The PDK used here is IHP SG13G2 with a modified .lib file: the timing, capacitance and power values were changed, while the .lef, .gds and wire RC files are unchanged. All results below are for the modified .lib, and differ from what the original PDK gives.

## config.mk

```make
export PLATFORM = ihp-sg13g2
export DESIGN_NAME = trg_ack_engine
export DESIGN_NICKNAME = d
export VERILOG_FILES = /design/src/rtl/trg_pkg.sv /design/src/rtl/trg_ack_chan.sv /design/src/rtl/trg_ack_engine.sv
export SDC_FILE = /design/constraint.sdc
export NUM_CORES = 1
export LEC_CHECK = 0
export ABC_CLOCK_PERIOD_IN_PS = 2420
export BUFFER_PORTS_ARGS = -buffer_cell sg13g2_buf_2
export CORE_MARGIN = 20
export CORE_UTILIZATION = 25
export DETAILED_ROUTE_END_ITERATION = 6
export LIB_FILES = /design/modified/sg13g2_stdcell_typ_1p20V_25C.lib
export PLACE_DENSITY_LB_ADDON = 0.25
export RECOVER_POWER = 100
export SLEW_MARGIN = 40
export SYNTH_ARGS = -nofsm -noshare
export SYNTH_HDL_FRONTEND = slang
export SYNTH_SLANG_ARGS = --single-unit
```

## constraint.sdc

```tcl
create_clock -name BOARD_CLOCK -period 2.42 [get_ports BOARD_CLOCK]
set_clock_uncertainty 0.05 [all_clocks]
set_input_delay 0.242 -clock BOARD_CLOCK [delete_from_list [all_inputs] [get_ports BOARD_CLOCK]]
set_output_delay 0.242 -clock BOARD_CLOCK [all_outputs]
set_load 0.02 [all_outputs]
```

## src/rtl/trg_pkg.sv

```systemverilog
// trg_pkg: shared FSM encodings, mode constants and default widths for the TRG/ACK engine.
package trg_pkg;
    localparam int N_CH_DEF = 12;
    localparam int PW_W_DEF = 8;
    localparam int TO_W_DEF = 24;
    localparam int SYNC_DEF = 2;

    localparam logic MODE_HS    = 1'b0;
    localparam logic MODE_PULSE = 1'b1;

    typedef enum logic [1:0] {ST_IDLE, ST_RUN, ST_FIN} run_st_e;
    typedef enum logic [1:0] {CH_OFF, CH_REQ, CH_REL, CH_CPL} ch_st_e;
endpackage

```

## src/rtl/trg_ack_chan.sv

```systemverilog
// trg_ack_chan: one TRG/ACK channel - ACK synchroniser, rising-edge detect and the
// four-phase / fixed-pulse channel FSM.
module trg_ack_chan
    import trg_pkg::*;
#(
    parameter int PW_W        = PW_W_DEF,
    parameter int SYNC_STAGES = SYNC_DEF
) (
    input  logic            clk_i,
    input  logic            rst_ni,
    input  logic            start_i,
    input  logic            en_i,
    input  logic            run_i,
    input  logic            kill_i,
    input  logic            mode_i,
    input  logic [PW_W-1:0] pulse_len_i,
    input  logic            ack_i,
    output logic            trg_o,
    output logic            ack_seen_o,
    output logic            cpl_o
);
    logic [SYNC_STAGES-1:0] sync_q;
    logic                   prev_q, ack_s, rise;
    ch_st_e                 st_q, st_d;
    logic                   trg_q, trg_d, seen_q, seen_d;
    logic [PW_W-1:0]        cnt_q, cnt_d;

    assign ack_s = sync_q[SYNC_STAGES-1];
    assign rise  = ack_s & ~prev_q;

    always_ff @(posedge clk_i or negedge rst_ni) begin
        if (!rst_ni) begin
            sync_q <= '0;
            prev_q <= 1'b0;
            st_q   <= CH_OFF;
            trg_q  <= 1'b0;
            seen_q <= 1'b0;
            cnt_q  <= '0;
        end else begin
            sync_q <= {sync_q[SYNC_STAGES-2:0], ack_i};
            prev_q <= ack_s;
            st_q   <= st_d;
            trg_q  <= trg_d;
            seen_q <= seen_d;
            cnt_q  <= cnt_d;
        end
    end

    always_comb begin
        st_d   = st_q;
        trg_d  = trg_q;
        seen_d = seen_q;
        cnt_d  = cnt_q;
        if (start_i) begin
            st_d   = en_i ? CH_REQ : CH_OFF;
            trg_d  = en_i;
            seen_d = 1'b0;
            cnt_d  = (pulse_len_i == '0) ? PW_W'(1) : pulse_len_i;
        end else if (run_i) begin
            // pulse mode takes an ACK edge anywhere in the run, four-phase only while requesting
            if (rise && (mode_i == MODE_PULSE ? st_q != CH_OFF : st_q == CH_REQ))
                seen_d = 1'b1;
            case (st_q)
                CH_REQ: begin
                    if (mode_i == MODE_HS) begin
                        if (rise) begin
                            st_d  = CH_REL;
                            trg_d = 1'b0;
                        end
                    end else begin
                        cnt_d = cnt_q - PW_W'(1);
                        if (cnt_q == PW_W'(1)) begin
                            trg_d = 1'b0;
                            st_d  = seen_d ? CH_CPL : CH_REL;
                        end
                    end
                end
                CH_REL:  if (mode_i == MODE_HS ? !ack_s : seen_d) st_d = CH_CPL;
                default: ;
            endcase
            if (kill_i) trg_d = 1'b0;
        end
    end

    // next-state view lets a completion landing on the timeout cycle win the tie
    assign cpl_o      = st_d == CH_CPL;
    assign trg_o      = trg_q;
    assign ack_seen_o = seen_q;
endmodule

```

## src/rtl/trg_ack_engine.sv

```systemverilog
// trg_ack_engine: run FSM, elapsed/timeout tracking and abort handling over N_CH
// TRG/ACK channels in the BOARD_CLOCK domain.
module trg_ack_engine
    import trg_pkg::*;
#(
    parameter int N_CH        = N_CH_DEF,
    parameter int PW_W        = PW_W_DEF,
    parameter int TO_W        = TO_W_DEF,
    parameter int SYNC_STAGES = SYNC_DEF
) (
    input  logic            BOARD_CLOCK,
    input  logic            RST,
    input  logic            start_i,
    input  logic            abort_i,
    input  logic [N_CH-1:0] mask_i,
    input  logic            mode_i,
    input  logic [PW_W-1:0] pulse_len_i,
    input  logic [TO_W-1:0] timeout_i,
    input  logic [N_CH-1:0] ack_i,
    output logic [N_CH-1:0] trg_o,
    output logic            busy_o,
    output logic            done_o,
    output logic [N_CH-1:0] ack_seen_o,
    output logic [N_CH-1:0] tmo_o,
    output logic [TO_W-1:0] elapsed_o
);
    run_st_e         st_q, st_d;
    logic [N_CH-1:0] mask_q, tmo_q, cpl;
    logic            mode_q;
    logic [TO_W-1:0] to_q, el_q;
    logic            accept, run, all_done, to_hit, kill;

    assign accept   = st_q == ST_IDLE && start_i;
    assign run      = st_q == ST_RUN;
    assign all_done = &(cpl | ~mask_q);
    assign to_hit   = to_q != '0 && ({1'b0, el_q} + (TO_W+1)'(1)) == {1'b0, to_q};
    // abort beats timeout, completion beats timeout
    assign kill     = run && (abort_i || (to_hit && !all_done));

    always_ff @(posedge BOARD_CLOCK or negedge RST) begin
        if (!RST) st_q <= ST_IDLE;
        else      st_q <= st_d;
    end

    always_comb begin
        st_d = (st_q == ST_IDLE) ? (start_i ? ST_RUN : ST_IDLE) :
               (st_q == ST_RUN)  ? ((abort_i || all_done || to_hit) ? ST_FIN : ST_RUN) :
                                   ST_IDLE;
    end

    always_comb begin
        busy_o = st_q == ST_RUN;
        done_o = st_q == ST_FIN;
    end

    always_ff @(posedge BOARD_CLOCK or negedge RST) begin
        if (!RST) begin
            mask_q <= '0;
            mode_q <= MODE_HS;
            to_q   <= '0;
            el_q   <= '0;
            tmo_q  <= '0;
        end else if (accept) begin
            mask_q <= mask_i;
            mode_q <= mode_i;
            to_q   <= timeout_i;
            el_q   <= '0;
            tmo_q  <= '0;
        end else if (run) begin
            if (~&el_q) el_q <= el_q + TO_W'(1);
            if (kill && !abort_i) tmo_q <= mask_q & ~cpl;
        end
    end

    for (genvar i = 0; i < N_CH; i++) begin : g_ch
        trg_ack_chan #(
            .PW_W        (PW_W),
            .SYNC_STAGES (SYNC_STAGES)
        ) u_chan (
            .clk_i       (BOARD_CLOCK),
            .rst_ni      (RST),
            .start_i     (accept),
            .en_i        (mask_i[i]),
            .run_i       (run),
            .kill_i      (kill),
            .mode_i      (mode_q),
            .pulse_len_i (pulse_len_i),
            .ack_i       (ack_i[i]),
            .trg_o       (trg_o[i]),
            .ack_seen_o  (ack_seen_o[i]),
            .cpl_o       (cpl[i])
        );
    end

    assign tmo_o     = tmo_q;
    assign elapsed_o = el_q;
endmodule

```

## ihp-sg13g2_excerpts/config.mk

```make
# Some lines of ihp-sg13g2/config.mk
# The design's config.mk overrides what is set with ?=.
export DONT_USE_CELLS += \
sg13g2_lgcp_1 \
sg13g2_sighold \
sg13g2_slgcp_1 \
sg13g2_dfrbp_2
export CORE_MARGIN ?= 17.5
export PLACE_DENSITY ?= 0.65
export MIN_ROUTING_LAYER    ?= Metal2
export MAX_ROUTING_LAYER    ?= Metal5
```

## ihp-sg13g2_excerpts/tech.lef

```lef
# Some lines of ihp-sg13g2/lef/sg13g2_tech.lef
LAYER Metal1
  TYPE ROUTING ;
  DIRECTION HORIZONTAL ;
  PITCH 0.42 ;
  WIDTH 0.16 ;
END Metal1
LAYER Metal2
  TYPE ROUTING ;
  DIRECTION VERTICAL ;
  PITCH 0.48 ;
  WIDTH 0.20 ;
END Metal2
LAYER Metal3
  TYPE ROUTING ;
  DIRECTION HORIZONTAL ;
  PITCH 0.42 ;
  WIDTH 0.20 ;
END Metal3
LAYER Metal4
  TYPE ROUTING ;
  DIRECTION VERTICAL ;
  PITCH 0.48 ;
  WIDTH 0.20 ;
END Metal4
LAYER Metal5
  TYPE ROUTING ;
  DIRECTION HORIZONTAL ;
  PITCH 0.42 ;
  WIDTH 0.20 ;
END Metal5
# Some lines of ihp-sg13g2/lef/sg13g2_stdcell.lef
SITE CoreSite
  CLASS CORE ;
  SIZE 0.48 BY 3.78 ;
END CoreSite
```

## ihp-sg13g2_excerpts/setRC.tcl

```tcl
# Some lines of ihp-sg13g2/setRC.tcl
# Resistance in kohm and capacitance in pF, per um of wire. Final timing uses extracted values instead.
set_layer_rc -layer Metal2 -resistance 2.53519E-03 -capacitance 1.69121E-04
set_layer_rc -layer Metal3 -resistance 1.54329E-03 -capacitance 1.82832E-04
set_layer_rc -layer Metal4 -resistance 6.31424E-04 -capacitance 1.66454E-04
set_layer_rc -layer Metal5 -resistance 6.84051E-04 -capacitance 8.57431E-05
set_wire_rc -signal -resistance 2.07259E-03 -capacitance 1.73072E-04
set_wire_rc -clock -resistance 2.48603E-03 -capacitance 1.44812E-04
```

## ihp-sg13g2_excerpts/modified/cells.lib

```liberty
/* Modified .lib (not the original IHP SG13G2 values) */
/* Excerpt of the modified library that the flow read. Cells: for some kinds of gate, the type with
   the most total area after synthesis of run 1. Some cells of the worst setup path after synthesis
   of run 1 are included. Some of that path's arcs have their delay table, with only the index
   points near the path's slews and loads. Where several tables fit an arc's edges, the slowest sets
   its delay; tables that set no delay on this path are left out. The other tables are samples, cut
   to their first index points. Everything else is left out. */
/* /design/modified/sg13g2_stdcell_typ_1p20V_25C.lib (modified) */
library (sg13g2_stdcell_typ_1p20V_25C) {
  delay_model : table_lookup;
  capacitive_load_unit (1,pf);
  leakage_power_unit : "1pW";
  time_unit : "1ns";
  voltage_unit : "1V";
  nom_voltage : 1.2;
  power_lut_template (POWER_7x7ds1) {
    variable_1 : input_transition_time;
    variable_2 : total_output_net_capacitance;
  }
  lu_table_template (TIMING_DELAY_7x7ds1) {
    variable_1 : input_net_transition;
    variable_2 : total_output_net_capacitance;
  }
  power_lut_template (passive_POWER_7x1ds1) {
    variable_1 : input_transition_time;
  }
  cell (sg13g2_a21oi_1) {
    area : 9.072;
    cell_leakage_power : 75.5548;
    pin (Y) {
      direction : "output";
      function : "!((A1*A2)+B1)";
      max_capacitance : 0.3;
      timing () {
        related_pin : "A1";
        timing_sense : negative_unate;
        timing_type : combinational;
        cell_rise (TIMING_DELAY_7x7ds1) {
          index_1 ("0.0186, 0.0966, 0.174");
          index_2 ("0.001, 0.0234, 0.039");
          values ( \
            "0.0347135, 0.13224, 0.198865", \
            "0.0537594, 0.15626, 0.223198", \
            "0.0641851, 0.176454, 0.244244" \
          );
        }
      }
      internal_power () {
        related_pin : "B1";
        rise_power (POWER_7x7ds1) {
          index_1 ("0.0186, 0.0966");
          index_2 ("0.001, 0.0234, 0.039");
          values ( \
            "0.00271188, 0.00325296, 0.00320304", \
            "0.00264, 0.00295201, 0.00301009" \
          );
        }
      }
    }
    pin (A1) {
      direction : "input";
      capacitance : 0.00397837;
      rise_capacitance : 0.00394141;
      fall_capacitance : 0.00401533;
    }
    pin (A2) {
      direction : "input";
      capacitance : 0.00402533;
      rise_capacitance : 0.00408648;
      fall_capacitance : 0.00396417;
    }
    pin (B1) {
      direction : "input";
      capacitance : 0.00379934;
      rise_capacitance : 0.00389242;
      fall_capacitance : 0.00370628;
    }
  }
  cell (sg13g2_and2_1) {
    area : 9.072;
    cell_leakage_power : 123.849;
    pin (X) {
      direction : "output";
      function : "(A*B)";
      max_capacitance : 0.3;
      timing () {
        related_pin : "A";
        timing_sense : positive_unate;
        timing_type : combinational;
        cell_rise (TIMING_DELAY_7x7ds1) {
          index_1 ("0.0186, 0.0966, 0.174");
          index_2 ("0.001, 0.0234");
          values ( \
            "0.0623196, 0.126977", \
            "0.092578, 0.15815", \
            "0.112434, 0.178783" \
          );
        }
      }
    }
    pin (A) {
      direction : "input";
      capacitance : 0.00289852;
      rise_capacitance : 0.00290058;
      fall_capacitance : 0.00289644;
    }
    pin (B) {
      direction : "input";
      capacitance : 0.00289118;
      rise_capacitance : 0.00295203;
      fall_capacitance : 0.00283032;
    }
  }
  cell (sg13g2_buf_1) {
    area : 7.2576;
    cell_leakage_power : 79.4282;
    pin (X) {
      direction : "output";
      function : "A";
      max_capacitance : 0.3;
    }
    pin (A) {
      direction : "input";
      capacitance : 0.00230866;
      rise_capacitance : 0.00233858;
      fall_capacitance : 0.00227873;
    }
  }
  cell (sg13g2_buf_2) {
    area : 9.072;
    pin (X) {
      direction : "output";
      function : "A";
      max_capacitance : 0.6;
      timing () {
        related_pin : "A";
        timing_sense : positive_unate;
        timing_type : combinational;
        cell_fall (TIMING_DELAY_7x7ds1) {
          index_1 ("0.0186, 0.0966, 0.174");
          index_2 ("0.001, 0.0468, 0.078");
          values ( \
            "0.053722, 0.10786, 0.138781", \
            "0.0856493, 0.140931, 0.171927", \
            "0.10664, 0.163598, 0.194729" \
          );
        }
      }
    }
    pin (A) {
      direction : "input";
      capacitance : 0.00267165;
      rise_capacitance : 0.00271626;
      fall_capacitance : 0.00262703;
    }
  }
  cell (sg13g2_dfrbpq_1) {
    area : 48.9888;
    cell_leakage_power : 306.31;
    pin (Q) {
      direction : "output";
      function : "IQ";
      max_capacitance : 0.3;
      timing () {
        related_pin : "CLK";
        timing_sense : non_unate;
        timing_type : rising_edge;
        cell_rise (TIMING_DELAY_7x7ds1) {
          index_1 ("0.0186, 0.0966");
          index_2 ("0.0234, 0.039");
          values ( \
            "0.208263, 0.24898", \
            "0.24412, 0.284946" \
          );
        }
      }
    }
    pin (CLK) {
      direction : "input";
      capacitance : 0.00351749;
      rise_capacitance : 0.00377107;
      fall_capacitance : 0.00322165;
      internal_power () {
        rise_power (passive_POWER_7x1ds1) {
          index_1 ("0.0186, 0.0966, 0.174");
          values ( \
            "0.0121515, 0.0117266, 0.0117556" \
          );
        }
      }
    }
    pin (D) {
      direction : "input";
      capacitance : 0.00180292;
      rise_capacitance : 0.0017901;
      fall_capacitance : 0.00181574;
    }
    pin (RESET_B) {
      direction : "input";
      capacitance : 0.00646006;
      rise_capacitance : 0.00647267;
      fall_capacitance : 0.00644954;
    }
    ff (IQ,IQN) {
      clear : "RESET_B'";
      clocked_on : "CLK";
      next_state : "D";
    }
  }
  cell (sg13g2_inv_1) {
    area : 5.4432;
    cell_leakage_power : 34.6518;
    pin (Y) {
      direction : "output";
      function : "!(A)";
      max_capacitance : 0.3;
      timing () {
        related_pin : "A";
        timing_sense : negative_unate;
        timing_type : combinational;
        cell_rise (TIMING_DELAY_7x7ds1) {
          index_1 ("0.0186, 0.0966, 0.174");
          index_2 ("0.001, 0.0234, 0.039");
          values ( \
            "0.0213873, 0.0882928, 0.133262", \
            "0.0414267, 0.132474, 0.179236", \
            "0.0514377, 0.167471, 0.219686" \
          );
        }
      }
    }
    pin (A) {
      direction : "input";
      capacitance : 0.00335492;
      rise_capacitance : 0.00341546;
      fall_capacitance : 0.00329438;
    }
  }
  cell (sg13g2_mux2_1) {
    area : 18.144;
    cell_leakage_power : 177.364;
    pin (X) {
      direction : "output";
      function : "(!S*A0)+(S*A1)";
      max_capacitance : 0.3;
      timing () {
        related_pin : "S";
        timing_sense : negative_unate;
        timing_type : combinational;
        when : "(A0 * !A1)";
        cell_fall (TIMING_DELAY_7x7ds1) {
          index_1 ("0.0186, 0.0966");
          index_2 ("0.001, 0.0234");
          values ( \
            "0.106727, 0.157607", \
            "0.132434, 0.183258" \
          );
        }
      }
    }
    pin (A0) {
      direction : "input";
      capacitance : 0.00336447;
      rise_capacitance : 0.00341584;
      fall_capacitance : 0.00331308;
    }
    pin (A1) {
      direction : "input";
      capacitance : 0.00349038;
      rise_capacitance : 0.00354155;
      fall_capacitance : 0.00343921;
    }
    pin (S) {
      direction : "input";
      capacitance : 0.00611088;
      rise_capacitance : 0.00616687;
      fall_capacitance : 0.00605488;
    }
  }
  cell (sg13g2_nand2_1) {
    area : 7.2576;
    cell_leakage_power : 73.9335;
    pin (Y) {
      direction : "output";
      function : "!(A*B)";
      max_capacitance : 0.3;
    }
    pin (A) {
      direction : "input";
      capacitance : 0.00305909;
      rise_capacitance : 0.0031033;
      fall_capacitance : 0.00301487;
    }
    pin (B) {
      direction : "input";
      capacitance : 0.00315681;
      rise_capacitance : 0.00328179;
      fall_capacitance : 0.00303181;
    }
  }
  cell (sg13g2_nand3b_1) {
    area : 12.7008;
    pin (Y) {
      direction : "output";
      function : "!(!A_N*B*C)";
      max_capacitance : 0.3;
      timing () {
        related_pin : "B";
        timing_sense : negative_unate;
        timing_type : combinational;
        cell_fall (TIMING_DELAY_7x7ds1) {
          index_1 ("0.0186, 0.0966");
          index_2 ("0.001, 0.0234");
          values ( \
            "0.0556692, 0.190496", \
            "0.0802176, 0.22368" \
          );
        }
      }
    }
    pin (A_N) {
      direction : "input";
      capacitance : 0.00235591;
      rise_capacitance : 0.00238767;
      fall_capacitance : 0.00232415;
    }
    pin (B) {
      direction : "input";
      capacitance : 0.00315148;
      rise_capacitance : 0.00326352;
      fall_capacitance : 0.00303942;
    }
    pin (C) {
      direction : "input";
      capacitance : 0.00316923;
      rise_capacitance : 0.00329782;
      fall_capacitance : 0.00304064;
    }
  }
  cell (sg13g2_nor2b_1) {
    area : 9.072;
    cell_leakage_power : 59.9187;
    pin (Y) {
      direction : "output";
      function : "!(A+!B_N)";
      max_capacitance : 0.3;
    }
    pin (A) {
      direction : "input";
      capacitance : 0.00286501;
      rise_capacitance : 0.00293743;
      fall_capacitance : 0.00279259;
    }
    pin (B_N) {
      direction : "input";
      capacitance : 0.00222061;
      rise_capacitance : 0.00225021;
      fall_capacitance : 0.00219103;
    }
  }
  cell (sg13g2_nor3_2) {
    area : 16.3296;
    pin (Y) {
      direction : "output";
      function : "!(A+B+C)";
      max_capacitance : 0.6;
      timing () {
        related_pin : "C";
        timing_sense : negative_unate;
        timing_type : combinational;
        cell_rise (TIMING_DELAY_7x7ds1) {
          index_1 ("0.0186, 0.0966");
          index_2 ("0.001, 0.0468, 0.078");
          values ( \
            "0.0467609, 0.256061, 0.394667", \
            "0.0702227, 0.285667, 0.424997" \
          );
        }
      }
    }
    pin (A) {
      direction : "input";
      capacitance : 0.0056445;
      rise_capacitance : 0.00558003;
      fall_capacitance : 0.00570896;
    }
    pin (B) {
      direction : "input";
      capacitance : 0.00563676;
      rise_capacitance : 0.00563515;
      fall_capacitance : 0.00563837;
    }
    pin (C) {
      direction : "input";
      capacitance : 0.00546041;
      rise_capacitance : 0.00562829;
      fall_capacitance : 0.00529253;
    }
  }
  cell (sg13g2_o21ai_1) {
    area : 9.072;
    cell_leakage_power : 124.107;
    pin (Y) {
      direction : "output";
      function : "!((A1+A2)*B1)";
      max_capacitance : 0.3;
      timing () {
        related_pin : "A1";
        timing_sense : negative_unate;
        timing_type : combinational;
        cell_rise (TIMING_DELAY_7x7ds1) {
          index_1 ("0.0186, 0.0966");
          index_2 ("0.001, 0.0234");
          values ( \
            "0.0401049, 0.134176", \
            "0.057209, 0.153619" \
          );
        }
      }
    }
    pin (A1) {
      direction : "input";
      capacitance : 0.00394471;
      rise_capacitance : 0.00405309;
      fall_capacitance : 0.00383634;
    }
    pin (A2) {
      direction : "input";
      capacitance : 0.0039085;
      rise_capacitance : 0.00412722;
      fall_capacitance : 0.00368978;
    }
    pin (B1) {
      direction : "input";
      capacitance : 0.00375527;
      rise_capacitance : 0.00386056;
      fall_capacitance : 0.00364998;
    }
  }
  cell (sg13g2_or2_1) {
    area : 9.072;
    cell_leakage_power : 56.2985;
    pin (X) {
      direction : "output";
      function : "(A+B)";
      max_capacitance : 0.3;
      timing () {
        related_pin : "A";
        timing_sense : positive_unate;
        timing_type : combinational;
        cell_rise (TIMING_DELAY_7x7ds1) {
          index_1 ("0.0186, 0.0966");
          index_2 ("0.001, 0.0234, 0.039");
          values ( \
            "0.0518574, 0.112554, 0.152512", \
            "0.086048, 0.147226, 0.187233" \
          );
        }
      }
    }
    pin (A) {
      direction : "input";
      capacitance : 0.00244406;
      rise_capacitance : 0.00243471;
      fall_capacitance : 0.00245341;
    }
    pin (B) {
      direction : "input";
      capacitance : 0.00227415;
      rise_capacitance : 0.00232547;
      fall_capacitance : 0.00222282;
    }
  }
  cell (sg13g2_xnor2_1) {
    area : 14.5152;
    cell_leakage_power : 149.971;
    pin (Y) {
      direction : "output";
      function : "!(A^B)";
      max_capacitance : 0.3;
      timing () {
        related_pin : "A";
        timing_sense : non_unate;
        timing_type : combinational;
        cell_rise (TIMING_DELAY_7x7ds1) {
          index_1 ("0.0186, 0.0966, 0.174");
          index_2 ("0.001, 0.0234");
          values ( \
            "0.0315497, 0.108121", \
            "0.0475239, 0.126778", \
            "0.0574474, 0.142893" \
          );
        }
      }
      internal_power () {
        related_pin : "B";
        rise_power (POWER_7x7ds1) {
          index_1 ("0.0186, 0.0966");
          index_2 ("0.001, 0.0234, 0.039");
          values ( \
            "0.00652282, 0.00649571, 0.00634773", \
            "0.00624633, 0.0063756, 0.00634418" \
          );
        }
      }
    }
    pin (A) {
      direction : "input";
      capacitance : 0.00624019;
      rise_capacitance : 0.00627703;
      fall_capacitance : 0.00620335;
    }
    pin (B) {
      direction : "input";
      capacitance : 0.00564802;
      rise_capacitance : 0.00567167;
      fall_capacitance : 0.00562438;
    }
  }
}
```

# results with the modified .lib
Cells and area after synthesis of run 1, for the excerpt's cell types
{ "synth_cells_by_type": {"columns": ["cell_type", "count", "area_um2"], "rows": [
  ["dfrbpq_1", 255, 12492.1],
  ["a21oi_1", 151, 1369.9],
  ["xnor2_1", 81, 1175.7],
  ["o21ai_1", 113, 1025.1],
  ["nor2b_1", 78, 707.6],
  ["mux2_1", 36, 653.2],
  ["nand2_1", 81, 587.9],
  ["buf_1", 78, 566.1],
  ["and2_1", 42, 381.0],
  ["inv_1", 49, 266.7],
  ["buf_2", 22, 199.6],
  ["or2_1", 17, 154.2],
  ["nor3_2", 4, 65.3],
  ["nand3b_1", 2, 25.4],
  ["other types (28)", 387, 4313.5],
  ["total", 1396, 23983.4]
]} }

Cell delays on the worst setup path before layout of run 1
No wires, ideal clock.
{ "synth_path_start": {"kind": "reg2reg", "launch_clock_arrival_ns": 0.0000} }
{ "synth_path_arcs": {"columns": ["cell_type", "arc", "edge_in_out", "input_slew_ns", "fanout", "load_pF", "cell_delay_ns"], "rows": [
  ["dfrbpq_1", "CLK->Q", "rise->rise", 0.0000, 2, 0.0377, 0.2370],
  ["buf_16", "A->X", "rise->rise", 0.1507, 7, 0.0248, 0.1017],
  ["nand4_1", "A->Y", "rise->fall", 0.0234, 1, 0.0026, 0.0711],
  ["buf_2", "A->X", "fall->fall", 0.0682, 5, 0.0231, 0.1005],
  ["nor4_2", "B->Y", "fall->rise", 0.0430, 6, 0.0186, 0.2224],
  ["nand4_1", "C->Y", "rise->fall", 0.2204, 1, 0.0060, 0.1732],
  ["mux2_1", "S->X", "fall->rise", 0.1185, 1, 0.0033, 0.1245],
  ["nand3b_1", "B->Y", "rise->fall", 0.0274, 2, 0.0083, 0.1024],
  ["nor4_2", "A->Y", "fall->rise", 0.0950, 2, 0.0088, 0.1848],
  ["nand2_2", "B->Y", "rise->fall", 0.1420, 6, 0.0180, 0.1099],
  ["nor3_2", "C->Y", "fall->rise", 0.0760, 3, 0.0212, 0.1583],
  ["buf_8", "A->X", "rise->rise", 0.1733, 10, 0.0532, 0.1226],
  ["mux2_1", "S->X", "rise->fall", 0.0404, 1, 0.0018, 0.1158]
]} }
{ "synth_path_end": {"arrival_ns": 1.8241, "required_ns": 2.2576, "slack_ns": 0.4334} }

# results with the modified .lib
==> impl_metrics.py, run 1 <==
metrics = {
    "hold_path": {
        "hold_path_class": "primary input to register",
    },
    "timing": {
        "min_period_over_period": 0.917,
        "drv_fanout": 0,
        "worst_slew_pin_slew_ps": 483,
        "timing.hold.ws_ps": 97.0,
        "fmax_mhz": 451,
        "slew_headroom": 0.807,
        "rsz0062_at_grt": "no",
        "maxSlewViolCount": 0,
        "hold_violations": 0,
        "setup-tns-final_ps": 0,
        "finalCriticalPeriod_ps": 2220,
        "setup_viol": 0,
    },
    "logic_synthesis": {
        "synth_cell_types": 42,
        "ys_ff_latch": 255,
        "ys.flop_type": "dfrbpq_1",
        "synthMuxAreaShare": 0.0289,
        "synth_compound_area_frac": 0.128,
        "syn_avg_cell_area_um2": 17.2,
        "synthXorXnorAreaFrac": 0.0750,
        "ys_warn_count": 1,
        "synthCells": 1396,
        "synth.yosys.seq_area_share": 0.521,
        "synthesis.area_mm2": 0.0240,
        "yosys.area_share.simple": 0.189,
        "synth_fp_nets": 1457,
        "synth_comb_area_leader": "simple AND/OR/NAND/NOR gates",
    },
    "clock_tree": {
        "cts_made_buffers": 41,
        "path_clk_slew_ps": 20,
        "clock_path_buffers": 3,
        "cts_tree": "built",
        "htreeDepth": 3,
        "root_buffer": "buf_16",
        "cts.sinks": 255,
        "clock_latency_ps": 240,
        "post_cts_resized": 0,
    },
    "status": {
        "status": "finished, final reports clean",
    },
    "place": {
        "gp_congestion": 0.504,
        "place_hpwl_um": 43900,
        "place_inst": 1557,
        "port_buffers": 122,
        "placed_area_mm2": 0.0252,
    },
    "layout": {
        "fin_area_mm2": 0.0271,
        "nets": 1678,
        "seqCellArea_mm2": 0.0125,
        "syn_to_final_growth_pct": 13.2,
        "multi_input_area_mm2": 0.0101,
        "n_fill_cell": 6370,
        "num_antenna_cells": 0,
        "drive_gt1_frac": 0.0817,
        "final_cells": 1616,
    },
    "pwr": {
        "comb_power_share": 0.162,
        "switching_power_w": 0.00327,
        "switching_share": 0.247,
        "p_leak_nw": 2840,
        "seq_power_share": 0.608,
        "intPower_w": 0.00994,
        "clkPwrFrac": 0.231,
        "irDropWorstVdd_mv": 4.04,
        "powerDensity_mw_per_mm2": 487,
        "total_power_w": 0.0132,
    },
    "run": {
        "drv_cap": 0,
    },
    "worst_setup_path": {
        "crit_family": "simple AND/OR/NAND/NOR gates",
        "crit_path_max_incr_delay_ps": 260,
        "cp.required_ps": 2490,
        "cp_slowest_cell": "nor4_2",
        "cp-start-kind": "register",
        "worstPathArrival_ps": 2290,
        "critical_path_buf_inv_count": 2,
        "cp-end-kind": "register",
        "path_class": "register to register",
        "crit_fanout": 8,
        "crit_path_cell_trace": "nand4_1, nor4_2, nand4_1, mux2_1, nand3b_1, nor4_2, nand2_2, nor3_1, buf_8, buf_4, mux2_2",
    },
    "grt": {
        "grt_pass1_vias": 10994,
        "grt_max_degree": 9,
        "antenna_found_initial": 0,
        "grt_usage": 0.0590,
        "grt_overflow": 0,
        "grt_pass1_wl_um": 82100,
    },
    "routing": {
        "wl_per_cell_um": 34.2,
        "drtAntennaViolNets": 0,
        "drt-initial-drc-count": 527,
        "via_count": 10432,
        "vias_per_cell": 6.46,
        "drc": 0,
        "dr.pass1.iters": 4,
        "wl_um": 55300,
    },
    "floorplan": {
        "die_h_um": 350,
        "tapCellCount": 0,
        "die_w_um": 350,
        "initial_utilization": 0.253,
        "io_pins": 123,
        "core_area_mm2": 0.0946,
        "die-area_mm2": 0.122,
        "rows": 81,
    },
}
==> sequential cells by signal, summed over array words and instances (netlist names) <==
name,flops
elapsed_o,24
g_ch.u_chan.ack_seen_o,12
g_ch.u_chan.cnt_q,96
g_ch.u_chan.prev_q,12
g_ch.u_chan.st_q,24
g_ch.u_chan.sync_q,24
g_ch.u_chan.trg_o,12
mask_q,12
mode_q,1
st_q,2
tmo_o,12
to_q,24
==> tightest hold or removal path: stages <==
cell and delay (ps):
buf_2 50, nand2_1 30, o21ai_1 20
==> kinds of logic after synthesis <==
kind of cell,count (synthesis)
flops,255
mux,38
compound gates,321
simple gates,492
buf+inv,166
xor+xnor,124
==> power by group through the flow <==
stage          Combinational, W  Clock [W]  Sequential (W)
2_1_floorplan           0.00160          0         0.00790
3_3_place_gp            0.00216          0         0.00806
3_5_place_dp            0.00217          0         0.00807
4_1_cts                 0.00219    0.00309         0.00804
5_1_grt                 0.00240    0.00325         0.00812
6_report                0.00214    0.00304         0.00803
==> metal layers <==
| metal | global-route usage | wire [µm] |
|---|---|---|
| Metal2 | 0.141 | 28400 |
| Metal3 | 0.0990 | 25900 |
| Metal4 | 0.000450 | 1030 |
| Metal5 | 0 | 0 |
==> synthesized netlist by cell type (all sizes together), types with 11 or more instances <==
master  count  area [µm²]
nand3      21         191
or2        17         154
dfrbpq    255       12500
a21oi     153        1400
a22oi      30         325
nor3       42         410
o21ai     113        1030
and3       11         140
nor2       89         653
nor2b      79         720
xor2       43         624
inv        51         285
nand4      22         240
a21o       20         254
and2       42         381
mux2       38         693
nor4       22         316
buf       115        1100
nand2      82         599
nand2b     37         336
or4        12         181
xnor2      81        1180
==> placed cells by master (no fill, tap or decap), types with 7 or more instances in the layout <==
cell           count
inv_1             50
and4_1             7
buf_2             61
nand3_1           21
xnor2_1           81
nand2_1           81
dfrbpq_1         255
nor2b_1           78
or4_1              8
nor3_1            39
nor4_2             7
and2_1            42
nor4_1            15
nand4_1           22
dlygate4sd3_1     12
or2_1             17
buf_1            215
a22oi_1           30
and3_1            11
mux2_1            36
buf_16            41
a21o_1            20
a21oi_1          152
nand2b_1          37
o21ai_1          113
nor2_1            87
xor2_1            43
==> per-stage QoR <==
step	setup WS, ps	util
after floorplan	433	-
after global placement	125	0.266
after detailed placement	111	0.266
after CTS	85.2	0.287
after global routing	35.1	0.287
final	200	0.287
==> final cells by class <==
class	count	share of cell area
clock buffer	42	0.0691
inverter	51	0.0104
multi-input combinational	975	0.372
sequential	255	0.460
timing repair buffer	293	0.0881
==> what timing repair did <==
item,in CTS,in global routing
hold buffers,10,2
hold endpoints to repair,10,2
setup endpoints to repair,0,5
setup buffers,0,5
==> final timing paths <==
path                                               start                       end  slack, ps  cells past startpoint
min in group asynchronous                            RST   g_ch[4].u_chan.cnt_q[5]        350                      1
worst min register to register  g_ch[7].u_chan.sync_q[0]  g_ch[7].u_chan.sync_q[1]        130                      0
worst max-delay path                        elapsed_o[2]                  tmo_o[0]        200                     11
worst max register to register              elapsed_o[2]                  tmo_o[0]        200                     11
worst min-delay path                              mode_i                    mode_q        100                      3
max in group asynchronous                            RST  g_ch[10].u_chan.cnt_q[3]       1120                      5
(Power assumes the default switching activity.)
==> inputs of run 2 (changes only) <==
Settings changed: CORE_UTILIZATION 25 to 35.
# results with the modified .lib
==> impl_metrics.py, run 2 (same netlist as run 1, synthesis figures left out) <==
metrics = {
    "status": {
        "status": "finished, final reports clean",
    },
    "hold_path": {
        "hold_path_class": "primary input to register",
    },
    "timing": {
        "worst_slew_pin_slew_ps": 418,
        "maxSlewViolCount": 0,
        "worst_slack_ps": 154,
        "slew_headroom": 0.833,
        "finalCriticalPeriod_ps": 2270,
        "fmax_mhz": 441,
        "drv_fanout": 0,
        "setup-tns-final_ps": 0,
        "rsz0062_at_grt": "no",
        "min_period_over_period": 0.936,
        "hold_violations": 0,
        "setup_viol": 0,
    },
    "run": {
        "drv_cap": 0,
    },
    "routing": {
        "vias_per_cell": 6.56,
        "wl_um": 51700,
        "via_count": 10528,
        "drc": 0,
        "wl_metal3_um": 23600,
        "dr.pass1.iters": 5,
        "drtAntennaViolNets": 0,
        "wl_per_cell_um": 32.2,
        "drt-initial-drc-count": 503,
        "wl_metal2_um": 27200,
        "routed.top_layer": "Metal4",
        "wl_metal4_um": 957,
    },
    "pwr": {
        "irDropWorstVdd_mv": 5.72,
        "p_leak_nw": 1750,
        "powerDensity_mw_per_mm2": 483,
    },
    "clock_tree": {
        "htreeDepth": 3,
        "cts.sinks": 255,
        "path_clk_slew_ps": 20,
        "clock_latency_ps": 270,
        "cts_made_buffers": 41,
        "clock_path_buffers": 3,
        "root_buffer": "buf_8",
        "cts_tree": "built",
        "post_cts_resized": 0,
    },
    "floorplan": {
        "die_w_um": 302,
        "rows": 68,
        "die-area_mm2": 0.0911,
        "initial_utilization": 0.357,
        "tapCellCount": 0,
        "die_h_um": 302,
        "core_area_mm2": 0.0672,
        "io_pins": 123,
    },
    "worst_setup_path": {
        "crit_path_cell_trace": "nand2b_1, buf_1, nor2_1, a22oi_1, o21ai_1, a21o_1, nand4_1, nor4_2, nor3_2, buf_1, mux2_2",
        "r2r_setup_slack_ps": 150,
        "path_class": "register to register",
        "worstPathArrival_ps": 2360,
        "cp.required_ps": 2520,
        "crit_path_max_incr_delay_ps": 350,
        "cp-end-kind": "register",
        "cpMostUsedCell": "buf_1",
        "crit_fanout": 6,
        "cp-start-kind": "register",
        "cp_slowest_cell": "nor2_1",
    },
    "layout": {
        "largest_register_ffs": 96,
        "nets": 1666,
        "final_cell_mix": "dfrbpq_1 (255), buf_1 (208), a21oi_1 (151), o21ai_1 (113), nor2_1 (88)",
        "fin_area_mm2": 0.0268,
        "drive_gt1_frac": 0.0792,
        "layout_commonest_cell": "dfrbpq_1",
        "num_antenna_cells": 0,
        "syn_to_final_growth_pct": 11.8,
        "regMostFlops": "g_ch.u_chan.cnt_q",
        "final_cells": 1604,
    },
    "grt": {
        "antenna_found_initial": 0,
        "grt_usage": 0.0739,
        "grt_max_degree": 9,
        "grt_overflow": 0,
        "grt_pass1_vias": 10916,
        "grt_pass1_wl_um": 78500,
    },
    "place": {
        "place_hpwl_um": 39800,
        "port_buffers": 122,
        "gp_congestion": 0.510,
        "place_inst": 1548,
        "post-place-ws_ps": 170,
        "placed_area_mm2": 0.0251,
    },
}
==> run 2: stage by stage <==
step	util	power (W)	hold WS (ps)
2_1_floorplan	-	0.00950	123
3_3_place_gp	0.373	0.0102	124
3_5_place_dp	0.373	0.0102	125
4_1_cts	0.401	0.0130	42.6
5_1_grt	0.399	0.0135	39.5
6_report	0.399	0.0130	73.6
==> run 2: layout make-up <==
cell class,instances,area [µm²]
Clock buffer,42,1680
Inverter,51,278
Timing Repair Buffer,281,2260
Multi-Input combinational cell,975,10100
Sequential cell,255,12500
Fill cell,4128,40400
==> run 2: what timing repair did <==
item                                    CTS  global route
hold endpoints to repair                 12             0
setup buffers                             0             2
hold buffers                             12             0
endpoints found under the setup margin    0             7
==> run 2: worst paths after layout <==
check	start	to	cells past startpoint
worst max-delay path	st_q[0]	tmo_o[0]	11
worst min register to register	g_ch[9].u_chan.sync_q[0]	g_ch[9].u_chan.sync_q[1]	0
min in group asynchronous	RST	g_ch[7].u_chan.sync_q[0]	1
worst max register to register	st_q[0]	tmo_o[0]	11
worst min-delay path	timeout_i[9]	to_q[9]	3
max in group asynchronous	RST	g_ch[8].u_chan.cnt_q[3]	4
==> run 2: metal layers <==
layer	vias up	GRT usage
Metal5	-	0
Metal4	0	0
Metal3	193	0.121
Metal2	4967	0.180
Metal1	5368	-
==> run 2: power breakdown <==
part | switching [W] | total, W | internal (W)
sequential | 0.000532 | 0.00803 | 0.00749
combinational | 0.00130 | 0.00213 | 0.000825
clock | 0.00136 | 0.00280 | 0.00144
total | 0.00320 | 0.0130 | 0.00976
==> run 2: critical path, delay by kind of cell (launching register included) <==
family,cells,cell delay (ps)
and+or+nand+nor,5,1080
muxes,1,130
DFF,1,220
buffers and inverters,2,320
AOI/OAI and AO/OA,3,360
==> inputs of run 3 (changes only) <==
Settings changed: ABC_CLOCK_PERIOD_IN_PS 2420 to 2300.
Clock period 2.42 ns to 2.3 ns, I/O delays scaled along.
# results with the modified .lib
==> impl_metrics.py, run 3 (same netlist as run 1, synthesis figures left out) <==
metrics = {
    "status": {
        "status": "finished, final reports clean",
    },
    "floorplan": {
        "core_area_mm2": 0.0672,
        "io_pins": 123,
        "die-area_mm2": 0.0911,
        "initial_utilization": 0.357,
        "die_h_um": 302,
        "tapCellCount": 0,
        "rows": 68,
        "die_w_um": 302,
    },
    "grt": {
        "grtUsagemetal4": 0,
        "metal3_usage": 0.123,
        "top_usage_layer": "Metal2",
        "antenna_found_initial": 0,
        "grt_max_degree": 9,
        "grt_pass1_wl_um": 77900,
        "grt_usage": 0.0739,
        "grt_pass1_vias": 10754,
        "grt_overflow": 0,
        "gr-usage-metal2": 0.178,
    },
    "worst_setup_path": {
        "crit_fanout": 8,
        "cp-end-kind": "register",
        "path_class": "register to register",
        "cp-start-kind": "register",
        "r2r_end": "g_ch[7].u_chan.trg_o",
        "worstPathArrival_ps": 2260,
        "r2r_setup_slack_ps": 130,
        "ff2ff_path_depth": 13,
        "r2r-start": "st_q[0]",
        "cp.required_ps": 2390,
    },
    "clock_tree": {
        "path_clk_slew_ps": 30,
        "clock_path_buffers": 3,
        "cts.sinks": 255,
        "clock_latency_ps": 260,
        "cts_made_buffers": 41,
        "cts_tree": "built",
        "post_cts_resized": 0,
        "root_buffer": "buf_8",
        "htreeDepth": 3,
    },
    "timing": {
        "drv_fanout": 0,
        "finalCriticalPeriod_ps": 2170,
        "setup-tns-final_ps": 0,
        "fmax_mhz": 461,
        "worst_slew_pin_slew_ps": 438,
        "timing.hold.ws_ps": 57.3,
        "worst_slack_ps": 130,
        "rsz0062_at_grt": "no",
        "slew_headroom": 0.825,
        "min_period_over_period": 0.944,
        "setup_viol": 0,
        "maxSlewViolCount": 0,
        "hold_violations": 0,
    },
    "layout": {
        "final_cell_mix": "dfrbpq_1 (255), buf_1 (216), a21oi_1 (151), o21ai_1 (113), nor2_1 (87)",
        "largest_register_ffs": 96,
        "nets": 1684,
        "layout_commonest_cell": "dfrbpq_1",
        "drive_gt1_frac": 0.0863,
        "regMostFlops": "g_ch.u_chan.cnt_q",
        "syn_to_final_growth_pct": 12.7,
        "num_antenna_cells": 0,
        "n_fill_cell": 4176,
    },
    "routing": {
        "dr.pass1.iters": 4,
        "wl_per_cell_um": 32.0,
        "drc": 0,
        "vias_per_cell": 6.50,
        "drt-initial-drc-count": 448,
        "wl_um": 51900,
        "drtAntennaViolNets": 0,
        "via_count": 10550,
    },
    "pwr": {
        "powerDensity_mw_per_mm2": 506,
        "irDropWorstVdd_mv": 6.01,
        "p_leak_nw": 1740,
    },
    "hold_path": {
        "hp-start": "timeout_i[5]",
        "hold_path_class": "primary input to register",
        "worstHoldPathCells": 3,
        "holdPathEnd": "to_q[5]",
    },
    "place": {
        "place_hpwl_um": 40200,
        "port_buffers": 122,
        "post-place-ws_ps": 73.3,
        "gp_congestion": 0.506,
    },
    "run": {
        "drv_cap": 0,
    },
}
run 3: area by class of cell:
class                      count  area, µm²  share of cell area
timing repair buffer         299       2470              0.0913
inverter                      51        285              0.0105
clock buffer                  42       1680              0.0621
sequential                   255      12500               0.462
multi-input combinational    975      10100               0.374
run 3: critical path: stages (launching register included):
cell	delay (ps)
dfrbpq_1	220
nand2b_1	190
inv_4	110
buf_1	210
nand2_1	110
a21oi_1	60
a21oi_1	50
o21ai_1	170
nand4_1	160
nor4_2	200
buf_1	170
o21ai_1	150
buf_4	120
o21ai_1	60
run 3: worst max path at each step:
stage	end	slack (ps)	from	cells past startpoint
CTS	tmo_o[0]	60	elapsed_o[2]	10
floorplan	tmo_o[8]	310	elapsed_o[0]	12
global placement	tmo_o[11]	130	elapsed_o[3]	10
finish	g_ch[7].u_chan.trg_o	130	st_q[0]	13
detailed placement	tmo_o[11]	70	elapsed_o[2]	10
global route	g_ch[8].u_chan.trg_o	10	st_q[0]	13
run 3: metal layers:
layer	wire length (µm)	part of all wire
Metal3	23900	0.46
Metal5	0	0
Metal2	27100	0.52
Metal4	956	0.018
run 3: repair_timing:
item	4_1_cts	5_1_grt
endpoints found under the setup margin	0	6
setup buffers	0	2
hold endpoints to repair	12	0
hold buffers	12	0
run 3: power by group:
part           total (W)  internal, W  switching, W
sequential       0.00843      0.00788      0.000544
combinational    0.00227     0.000890       0.00138
clock            0.00298      0.00151       0.00146
total             0.0137       0.0103       0.00339
run 3: per-stage QoR:
step | std cells | utilization | cell area (µm²) | total power [W]
3_5_place_dp | 1566 | 0.376 | 25300 | 0.0108
5_1_grt | 1622 | 0.402 | 27000 | 0.0142
3_3_place_gp | 1566 | 0.376 | 25300 | 0.0107
4_1_cts | 1620 | 0.404 | 27200 | 0.0138
6_report | 1622 | 0.402 | 27000 | 0.0137
2_1_floorplan | 1396 | - | 24000 | 0.0100
